[src/rtl/gray_step_arbiter.sv]
// gray_step_arbiter
// Round-robin arbiter that lends one 3-bit gray counter to two requesters.
// The winner gets a burst of N counter enables, optionally after a counter
// clear, and the final gray value and overflow flag are returned with a
// one-cycle done pulse on the owner's bit.

module gray_step_arbiter #(
    parameter int STEP_W       = 4,
    parameter bit CLR_ON_GRANT = 1'b1
) (
    input  logic              Clk,
    input  logic              Reset,
    input  logic [1:0]        req,
    input  logic [STEP_W-1:0] req_steps0,
    input  logic [STEP_W-1:0] req_steps1,
    output logic [1:0]        gnt,
    output logic              busy,
    output logic [1:0]        done,
    output logic [2:0]        result,
    output logic              result_ovf,
    output logic              cnt_en,
    output logic              cnt_clr,
    input  logic [2:0]        cnt_val,
    input  logic              cnt_ovf
);

    typedef enum logic [2:0] {
        IDLE,
        CLEAR,
        RUN,
        WAIT,
        REPORT
    } state_t;

    state_t            state;
    state_t            nextState;
    logic [STEP_W-1:0] rem;
    logic [STEP_W-1:0] remNext;
    logic              owner;
    logic              ownerNext;
    logic              lastGnt;
    logic              lastGntNext;
    logic [2:0]        resultNext;
    logic              resultOvfNext;
    logic              winner;
    logic [STEP_W-1:0] winnerSteps;

    // Pick the winner: a lone requester wins, on contention the one that did not go last
    always_comb begin
        winner      = req[1] & (~req[0] | ~lastGnt);
        winnerSteps = winner ? req_steps1 : req_steps0;
    end

    // Next-state, datapath next values and Moore outputs of the burst FSM
    always_comb begin
        nextState     = state;
        remNext       = rem;
        ownerNext     = owner;
        lastGntNext   = lastGnt;
        resultNext    = result;
        resultOvfNext = result_ovf;
        cnt_en        = 1'b0;
        done          = 2'b00;
        gnt           = 2'b00;

        if (state != IDLE) begin
            gnt[owner] = 1'b1;
        end

        case (state)
            IDLE: begin
                if (req != 2'b00) begin
                    ownerNext = winner;
                    remNext   = winnerSteps;
                    if (CLR_ON_GRANT) begin
                        nextState = CLEAR;
                    end else if (winnerSteps == '0) begin
                        nextState     = REPORT;
                        resultNext    = cnt_val;
                        resultOvfNext = cnt_ovf;
                    end else begin
                        nextState = RUN;
                    end
                end
            end
            CLEAR: begin
                if (rem == '0) begin
                    // The counter is cleared on this same edge, so its stale output is not used
                    nextState     = REPORT;
                    resultNext    = 3'b000;
                    resultOvfNext = 1'b0;
                end else begin
                    nextState = RUN;
                end
            end
            RUN: begin
                cnt_en = 1'b1;
                if (rem == STEP_W'(1)) begin
                    nextState = WAIT;
                end else begin
                    remNext = rem - STEP_W'(1);
                end
            end
            WAIT: begin
                nextState     = REPORT;
                resultNext    = cnt_val;
                resultOvfNext = cnt_ovf;
            end
            REPORT: begin
                done[owner] = 1'b1;
                lastGntNext = owner;
                nextState   = IDLE;
            end
            default: begin
                nextState = IDLE;
            end
        endcase
    end

    // Status and counter-clear outputs; the counter is cleared along with this block
    always_comb begin
        busy    = (state != IDLE);
        cnt_clr = Reset | (state == CLEAR);
    end

    // State and datapath registers with synchronous reset
    always_ff @(posedge Clk) begin
        if (Reset) begin
            state      <= IDLE;
            rem        <= '0;
            owner      <= 1'b0;
            lastGnt    <= 1'b1;
            result     <= 3'b000;
            result_ovf <= 1'b0;
        end else begin
            state      <= nextState;
            rem        <= remNext;
            owner      <= ownerNext;
            lastGnt    <= lastGntNext;
            result     <= resultNext;
            result_ovf <= resultOvfNext;
        end
    end

endmodule

[config.mk]
export PLATFORM = ihp-sg13g2
export DESIGN_NAME = gray_step_arbiter
export DESIGN_NICKNAME = d
export VERILOG_FILES = /design/src/rtl/gray_step_arbiter.sv
export SDC_FILE = /design/constraint.sdc
export NUM_CORES = 1
export LEC_CHECK = 0
export BUFFER_PORTS_ARGS = -buffer_cell sg13g2_buf_2
export CELL_PAD_IN_SITES_DETAIL_PLACEMENT = 1
export CELL_PAD_IN_SITES_GLOBAL_PLACEMENT = 2
export CORE_MARGIN = 35
export CORE_UTILIZATION = 24
export DETAILED_ROUTE_END_ITERATION = 7
export PLACE_DENSITY_LB_ADDON = 0.1
export SYNTH_ARGS = -nofsm -noshare
export SYNTH_HDL_FRONTEND = slang
export SYNTH_SLANG_ARGS = --single-unit
[constraint.sdc]
create_clock -name Clk -period 0.8 [get_ports Clk]
set_input_delay 0.12 -clock Clk [delete_from_list [all_inputs] [get_ports Clk]]
set_output_delay 0.12 -clock Clk [all_outputs]
set_load 0.01 [all_outputs]
==> metrics.csv, run 1 <==
metric;value;unit
final core utilization;0.416;
CTS Root Cell;buf_4;
H-tree depth;1;
HPWL after DPL;3.50;mm
cells along the critical path;nor3_2, inv_4, buf_8, and2_1, buf_2;
critical path arrival;840;ps
area grow syn2layout;59.4;%
slowest stage delay, CP;200;ps
wl on Metal2;2.52;mm
Die Span X;148;um
core area;5550;um^2
First-pass DRT Iterations;4;
CTS tree;built;
Hold Vio Cnt, Final;0;
Final Critical Period;958;ps
max_cap viols;0;
sequential share of the synthesized area;0.440;
CP delay by family, top;simple AND/OR/NAND/NOR gates;
first-pass GRT wire length;6.85;mm
worst-skew pair later-pin latency;180;ps
hold-critical path depth;3;
Worst setup EP type;output port;
# DRC;0;
Hold EP;result[0];
Num CTS Buffers;3;
post-DR vias/cell;5.02;
io pins;27;
Leak;194;nW
sequential group share of total power;0.450;
worst r2r src;state[1];
die area;21800;um^2
relative slew slack;0.930;
cell at the slowest stage of the critical path;dfrbpq_2;
grt total ovfl;0;
Final Setup Violations;17;
Setup TNS;-1470;ps
max-fanout violation count;0;
worst vdd ir;5610;uV
vias in the first global route;1053;
WL final;4.46;mm
Avg Cell Area, Syn;14.8;um^2
crit path from;state[1];
Cells after Synth;98;
CTS clk-pin slew, worst paths;50;ps
min-delay src;cnt_val[0];
Fmax;1040;MHz
crit path kind;reg2out;
GP Congestion;0.496;
CP max FO;3;
row cnt;19;
Critical Path Start Type;flip-flop;
FF-to-FF setup slack;-140;ps
synth unique cells;29;
port bufs;26;
footprint of the multi-input gates;760;um^2
Tapcells;0;
Reg2Reg Depth;6;
# hold bufs at CTS;0;
Mapped Area;1450;um^2
run status;complete, but fails checks;
wire per inst;23.3;um
routed wl Metal4;31;um
Synth Flop Type;dfrbpq_1;
Starting Density;0.261;
register area;648;um^2
Critical path buffers and inverters;3;
Net Sw Frac;0.291;
clock sinks;13;
Hold WC Path Type;in2reg;
pin count of the biggest net entering global routing;9;
share of layout cells above drive strength 1;0.309;
Layout Nets;208;
PD cells;1080;nW/um^2
total number of vias;958;
DR iter-0 viols;40;
Sw Pwr;0.000725;W
combinational group share of total power;0.431;
Metal3 WL post-DR;1.91;mm
Power Internal;0.00177;W
Yosys reg bits;13;
RSZ-0062 raised after global routing;true;
fill count;435;
Least-Margin Pin Slew;175;ps
Final ANT Viol Nets;0;
GRT Util Overall;0.0283;
clock power share;0.119;
Die Y;148;um
yosys warns;1;
antenna violations before repair;0;
clk_skew;8.74;ps
failing checks;setup timing;
clk buf depth;2;
# diodes;0;
Final WS setup;-158;ps
final worst path period share;1.20;
DP Cell Count;164;
final slew viol count;0;
fin cells;191;
WP data required;680;ps
r2r endpoint;rem[2];
flip-flops by register name, indices dropped and copies added, names as in the netlist:
| signal | cells |
|---|---|
| result | 3 |
| result_ovf | 1 |
| rem | 4 |
| state | 3 |
| lastGnt | 1 |
| owner | 1 |
synthesized netlist by cell type (all sizes together) (3+ instances only):
| master | n | area, um^2 |
|---|---|---|
| nor2 | 15 | 112 |
| dfrbpq | 13 | 637 |
| o21ai | 5 | 45.4 |
| a21oi | 8 | 72.6 |
| a221oi | 3 | 43.5 |
| inv | 8 | 50.8 |
| nand2 | 4 | 29.0 |
| nand3 | 3 | 27.2 |
| buf | 3 | 30.8 |
| a21o | 5 | 63.5 |
| nor3 | 5 | 52.6 |
| a22oi | 6 | 65.1 |
| and2 | 4 | 36.3 |
| nand3b | 3 | 38.1 |
worst max-delay path by stage:
stage	end	slack, ps	cells past startpoint
detailed placement	rem[2]	-120	5
global placement	result[0]	-90	4
floorplan	rem[2]	-40	5
finish	gnt[1]	-160	5
global route	gnt[1]	-210	5
CTS	gnt[1]	-180	5
logic make-up (layout without fill, tap and decap cells):
family	Yosys count	count (layout)	share of synthesized area
and+or+nand+nor	45	45	0.286
other	1	13	0.00501
DFF	13	13	0.440
AOI/OAI and AO/OA	27	27	0.200
buffers and inverters	11	92	0.0564
muxes	1	1	0.0125
stage by stage:
step | setup slack [ps] | hold WS (ps) | area, um^2 | power, W
floorplan | -37.3 | 234 | 1550 | 0.00153
global placement | -93.0 | 303 | 1990 | 0.00190
detailed placement | -115 | 309 | 1990 | 0.00191
CTS | -177 | 117 | 2260 | 0.00246
global route | -210 | 120 | 2310 | 0.00266
finish | -158 | 128 | 2310 | 0.00249
worst reg2reg max path, stage by stage, from the launching register on:
cell      delay (ps)
dfrbpq_2         200
nor3_2           180
inv_4             60
buf_1             80
nor2_2            60
a21oi_1           50
a221oi_1         170
metal layers:
metal | vias up | share of wire | global-route usage
Metal2 | 415 | 0.56 | 0.0691
Metal5 | - | 0 | 0
Metal3 | 8 | 0.43 | 0.0462
Metal1 | 535 | - | -
Metal4 | 0 | 0.0070 | 0
power groups by stage:
stage	clock network [W]	logic [W]	registers, W
floorplan	0	0.000415	0.00111
global placement	0	0.000783	0.00111
detailed placement	0	0.000783	0.00112
CTS	0.000316	0.00102	0.00112
global route	0.000338	0.00118	0.00113
finish	0.000297	0.00107	0.00112
cell type report:
type | instances | area share
Clock inverter | 1 | 0.00236
Tie cell | 13 | 0.0409
Clock buffer | 3 | 0.0189
Multi-Input combinational cell | 73 | 0.329
Timing Repair Buffer | 80 | 0.304
Inverter | 8 | 0.0236
Sequential cell | 13 | 0.281
layout by cell type (no fill, tap or decap), types with 6 or more instances in the layout:
cell type	synthesis	routed
buf_2	1	32
inv_1	6	7
dfrbpq_1	13	7
a21oi_1	8	8
a22oi_1	6	6
tiehi	1	13
buf_1	1	43
dfrbpq_2	0	6
nor2_1	14	11
timing repair:
item,4_1_cts,5_1_grt
cloned,0,0
setup buffers,18,5
gates resized for setup,18,6
pin swaps,12,9
endpoints found under the setup margin,17,18
Power figures use the tool's default switching activity.
==> run 2, diff against run 1 <==
--- a/config.mk
+++ b/config.mk
@@ -5,6 +5,7 @@
 export SDC_FILE = /design/constraint.sdc
 export NUM_CORES = 1
 export LEC_CHECK = 0
+export ABC_AREA = 1
 export BUFFER_PORTS_ARGS = -buffer_cell sg13g2_buf_2
 export CELL_PAD_IN_SITES_DETAIL_PLACEMENT = 1
 export CELL_PAD_IN_SITES_GLOBAL_PLACEMENT = 2
==> metrics.csv, run 2 <==
metric;value;unit;change
total number of vias;920;;-4.0%
RSZ-0062 raised after global routing;true;;
synth unique cells;15;;-48%
Hold EP;result[1];;
Hold WC Path Type;in2reg;;
Worst setup EP type;output port;;
sequential share of the synthesized area;0.440;;+0.000483
Biggest register;rem;;
HPWL after DPL;3.54;mm;+1.2%
Tapcells;0;;unchanged
Final WS setup;-116;ps;+42.4 ps
# diodes;0;;unchanged
CP max FO;5;;+2
PD cells;1200;nW/um^2;+11%
CTS Root Cell;buf_4;;
fin cells;202;;+5.8%
clk buf depth;2;;unchanged
share of layout cells above drive strength 1;0.332;;+0.0228
Num CTS Buffers;3;;unchanged
dominant cell type by area after synthesis;dfrbpq_1;;
grt total ovfl;0;;unchanged
critical path arrival;800;ps;-40 ps
yosys warns;1;;unchanged
Final ANT Viol Nets;0;;unchanged
failing checks;setup timing;;
max_cap viols;0;;unchanged
CTS clk-pin slew, worst paths;50;ps;about the same
run status;complete, but fails checks;;
most numerous cell in the Yosys netlist;nand2_1;;
Critical Path Start Type;flip-flop;;
# DRC;0;;unchanged
Yosys reg bits;13;;unchanged
fill count;444;;+2.1%
r2r endpoint;rem[0];;
relative slew slack;0.938;;+0.00790
first-pass GRT wire length;6.72;mm;-2.0%
core area;5550;um^2;unchanged
dominant cells by area after synthesis;dfrbpq_1 44%, nand2_1 18%, nand3_1 8.8%;;
final slew viol count;0;;unchanged
pin count of the biggest net entering global routing;8;;-1
clock sinks;13;;unchanged
post-DR vias/cell;4.55;;-9.2%
Final Critical Period;916;ps;-42.4 ps
Layout Nets;219;;+5.3%
max reg flops;4;;unchanged
top cell type's share of synthesized area;0.440;;+0.000483
synth cell count leaders;36 x nand2_1, 15 x nor2_1, 14 x nand3_1;;
WP data required;680;ps;about the same
Least-Margin Pin Slew;155;ps;-19.8 ps
Hold Vio Cnt, Final;0;;unchanged
Mapped Area;1450;um^2;-0.13%
Avg Cell Area, Syn;12.5;um^2;-16%
antenna violations before repair;0;;unchanged
Starting Density;0.261;;-0.000327
CTS tree;built;;
min-delay src;Reset;;
WL final;4.38;mm;-1.6%
port bufs;26;;unchanged
crit path from;state[2];;
clk_skew;1.91;ps;-6.83 ps
GRT Util Overall;0.0279;;-0.000360
Setup TNS;-1380;ps;+84.3 ps
row cnt;19;;unchanged
Reg2Reg Depth;8;;+2
GP Congestion;0.488;;-1.5%
area grow syn2layout;57.6;%;
Cells after Synth;116;;+18%
# hold bufs at CTS;0;;unchanged
Largest regs;rem (4), result (3), state (3);;
die area;21800;um^2;about the same
worst vdd ir;12600;uV;+120%
final worst path period share;1.15;;-0.0530
Die Y;148;um;about the same
vias in the first global route;1056;;+0.28%
worst r2r src;state[2];;
hold-critical path depth;2;;-1
max-fanout violation count;0;;unchanged
Final Setup Violations;18;;+1
wire per inst;21.7;um;-7.0%
Fmax;1090;MHz;+4.6%
DR iter-0 viols;37;;-7.5%
io pins;27;;unchanged
Synth Flop Type;dfrbpq_1;;
Leak;192;nW;-0.59%
most common cell after layout, fill and taps aside;buf_1;;
FF-to-FF setup slack;-110;ps;+30 ps
First-pass DRT Iterations;3;;-1
Die Span X;148;um;about the same
H-tree depth;1;;unchanged
crit path kind;reg2out;;
most frequent cells in the layout;38 x buf_1, 30 x buf_2, 29 x nand2_1, 14 x nand3_1, 13 x tiehi;;
DP Cell Count;181;;+10%
worst-skew pair later-pin latency;170;ps;about the same
run 2: worst max-delay path by stage:
| stage | end | slack (ps) |
|---|---|---|
| floorplan | rem[0] | -50 |
| global route | cnt_clr | -200 |
| global placement | result_ovf | -60 |
| detailed placement | result_ovf | -110 |
| CTS | done[1] | -140 |
| finish | cnt_clr | -120 |
run 2: metal layers:
metal	track usage	routed length, um
Metal4	0	0
Metal5	0	0
Metal2	0.0766	2840
Metal3	0.0390	1540
run 2: area by class of cell:
class | instances | area, um^2 | share of cell area
Sequential cell | 13 | 644 | 0.283
Clock buffer | 3 | 43.5 | 0.0191
Multi-Input combinational cell | 87 | 787 | 0.346
Tie cell | 13 | 94.3 | 0.0414
Inverter | 14 | 94.3 | 0.0414
Clock inverter | 1 | 5.44 | 0.00239
Timing Repair Buffer | 71 | 610 | 0.268
run 2: report_power, final:
group | internal, W | switching, W | total, W
combinational | 0.000606 | 0.000677 | 0.00128
sequential | 0.00108 | 0.0000838 | 0.00117
clock | 0.000142 | 0.000145 | 0.000288
total | 0.00183 | 0.000906 | 0.00274
run 2: per-stage QoR:
stage	hold slack, ps	area [um^2]	worst slack, ps	utilization	power [W]
2_1_floorplan	234	1540	-51.4	-	0.00167
3_5_place_dp	291	1980	-111	0.356	0.00213
6_report	99.2	2280	-116	0.411	0.00274
3_3_place_gp	285	1980	-59.0	0.356	0.00212
4_1_cts	95.6	2200	-140	0.397	0.00263
5_1_grt	102	2280	-196	0.411	0.00293
run 2: kinds of logic (layout without fill, tap and decap cells):
group / Yosys count / after routing / share of synthesized area
AOI/OAI and AO/OA: 11 / 11 / 0.0690
and+or+nand+nor: 76 / 76 / 0.424
DFF: 13 / 13 / 0.440
buffers and inverters: 15 / 89 / 0.0615
other: 1 / 13 / 0.00502
run 2: critical path, stage by stage (launching register included):
cell      delay (ps)
dfrbpq_2         220
buf_1             80
nor3_2            80
buf_1             80
nand2b_1          60
buf_2             90
run 2: timing repair:
item	in CTS	in global routing
pin swaps	8	9
endpoints found under the setup margin	18	19
hold endpoints to repair	0	0
resized for setup	19	11
setup buffers	14	6
==> run 3, diff against run 2 <==
--- a/config.mk
+++ b/config.mk
@@ -11,8 +11,10 @@
 export CELL_PAD_IN_SITES_GLOBAL_PLACEMENT = 2
 export CORE_MARGIN = 35
 export CORE_UTILIZATION = 24
+export CTS_BUF_LIST = sg13g2_buf_4 sg13g2_buf_8
 export DETAILED_ROUTE_END_ITERATION = 7
 export PLACE_DENSITY_LB_ADDON = 0.1
+export RECOVER_POWER = 25
 export SYNTH_ARGS = -nofsm -noshare
 export SYNTH_HDL_FRONTEND = slang
 export SYNTH_SLANG_ARGS = --single-unit
==> metrics.csv, run 3 (same netlist as run 2, synthesis figures left out) <==
metric;value;unit;change
run status;complete, but fails checks;;
failing checks;setup timing;;
Hold WC Path Type;in2reg;;
# hold bufs at CTS;0;;unchanged
Least-Margin Pin Slew;154;ps;-1.09 ps
max_cap viols;0;;unchanged
# diodes;0;;unchanged
post-place setup slack;-111;ps;unchanged
Final Setup Violations;18;;unchanged
Sw Pwr;0.000905;W;about the same
CTS Root Cell;buf_4;;
most common cell after layout, fill and taps aside;buf_1;;
Metal4 usage in global routing;0;;unchanged
Hold Vio Cnt, Final;0;;unchanged
DR iter-0 viols;42;;+14%
fill count;445;;+0.23%
RSZ-0062 raised after global routing;true;;
H-tree depth;1;;unchanged
row cnt;19;;unchanged
GR peak layer;Metal2;;
Hold EP;result[1];;
CTS tree;built;;
share of layout cells above drive strength 1;0.327;;-0.00495
Num CTS Buffers;3;;unchanged
FF-to-FF setup slack;-110;ps;about the same
final slew viol count;0;;unchanged
Net Sw Frac;0.331;;about the same
worst r2r src;state[2];;
GR Layer Usage Metal3;0.0390;;unchanged
Power Internal;0.00183;W;about the same
DP Area;1980;um^2;unchanged
Largest regs;rem (4), result (3), state (3);;
final worst path period share;1.15;;about the same
WP data required;680;ps;about the same
critical path arrival;800;ps;about the same
CP max FO;5;;unchanged
relative slew slack;0.939;;about the same
max-fanout violation count;0;;unchanged
vias in the first global route;1056;;unchanged
first-pass GRT wire length;6.72;mm;unchanged
Fmax;1090;MHz;about the same
wire per inst;21.6;um;-0.46%
# DRC;0;;unchanged
Final WS setup;-116;ps;+0.0450 ps
sequential group share of total power;0.426;;about the same
Biggest register;rem;;
clk_skew;2.00;ps;+0.0912 ps
GRT Util Overall;0.0279;;unchanged
total chip power;0.00274;W;about the same
clk buf depth;2;;unchanged
WL final;4.36;mm;-0.46%
CP dominant cell by count;buf_1;;
worst vdd ir;12500;uV;-0.15%
Die Y;148;um;unchanged
Starting Density;0.261;;unchanged
area grow syn2layout;57.5;%;about the same
final core utilization;0.410;;about the same
Setup TNS;-1390;ps;-12.4 ps
post-route cell area;2280;um^2;about the same
Final Critical Period;916;ps;-0.0450 ps
Leak;192;nW;about the same
antenna violations before repair;0;;unchanged
max reg flops;4;;unchanged
crit path kind;reg2out;;
Tapcells;0;;unchanged
die area;21800;um^2;unchanged
Critical Path Start Type;flip-flop;;
CP delay by family, top;buffers and inverters;;
CTS clk-pin slew, worst paths;50;ps;about the same
Critical path buffers and inverters;3;;unchanged
grt total ovfl;0;;unchanged
min-delay src;Reset;;
most frequent cells in the layout;39 x buf_1, 29 x nand2_1, 29 x buf_2, 14 x nand3_1, 13 x tiehi;;
total number of vias;921;;+0.11%
PD cells;1200;nW/um^2;about the same
GP Congestion;0.488;;unchanged
worst-skew pair later-pin latency;170;ps;about the same
Reg2Reg Depth;8;;unchanged
Worst setup EP type;output port;;
cell at the slowest stage of the critical path;dfrbpq_2;;
Layout Nets;219;;unchanged
slowest stage delay, CP;220;ps;about the same
footprint of the multi-input gates;787;um^2;unchanged
core area;5550;um^2;unchanged
register area;644;um^2;unchanged
post-DR vias/cell;4.56;;+0.11%
clock sinks;13;;unchanged
hold-critical path depth;2;;unchanged
Die Span X;148;um;unchanged
Final ANT Viol Nets;0;;unchanged
HPWL after DPL;3.54;mm;unchanged
pin count of the biggest net entering global routing;8;;unchanged
cells along the critical path;buf_1, nor3_2, buf_1, nand2b_1, buf_2;;
combinational group share of total power;0.469;;about the same
clock power share;0.105;;about the same
r2r endpoint;rem[0];;
Metal2 usage;0.0766;;unchanged
First-pass DRT Iterations;4;;+1
io pins;27;;unchanged
port bufs;26;;unchanged
==> run 3: changes by cell type in the layout (fill, tap and decap cells not counted) <==
cell   change
buf_1      +1
buf_2      -1
==> run 3: repair_timing <==
| item | in CTS | in global routing |
|---|---|---|
| setup buffers | 14 | 6 |
| pin swaps | 8 | 9 |
| resized for setup | 19 | 11 |
| setup endpoints to repair | 18 | 19 |
==> run 3: worst max-delay path by stage <==
stage / start / slack, ps / cells after the start / to
2_1_floorplan: state[1] / -50 / 7 / rem[0]
3_3_place_gp: state[0] / -60 / 6 / result_ovf
3_5_place_dp: state[0] / -110 / 6 / result_ovf
4_1_cts: state[2] / -140 / 3 / done[1]
5_1_grt: state[2] / -200 / 5 / cnt_clr
6_report: state[2] / -120 / 5 / cnt_clr
==> run 3: per-stage QoR <==
stage	hold WS, ps	cells
global placement	285	181
detailed placement	291	181
floorplan	234	128
global route	102	202
CTS	95.6	198
finish	101	202
==> run 3: layout make-up <==
type	instances	share of cell area
flip-flops and latches	13	0.283
tie cells	13	0.0414
clock buffers	3	0.0191
inverters	14	0.0414
multi-input cells	87	0.346
clock inverters	1	0.00239
repair buffers	71	0.267
==> run 3: per-layer routing <==
layer / wire length (um) / share of wire
Metal3: 1540 / 0.35
Metal5: 0 / 0
Metal2: 2810 / 0.64
Metal4: 6 / 0.0014
==> run 3: power groups by stage <==
| stage | sequential [W] | combinational (W) | clock (W) |
|---|---|---|---|
| after floorplan | 0.00115 | 0.000519 | 0 |
| after detailed placement | 0.00116 | 0.000969 | 0 |
| after CTS | 0.00116 | 0.00116 | 0.000304 |
| after global routing | 0.00118 | 0.00143 | 0.000323 |
| final | 0.00117 | 0.00128 | 0.000287 |
| after global placement | 0.00115 | 0.000966 | 0 |
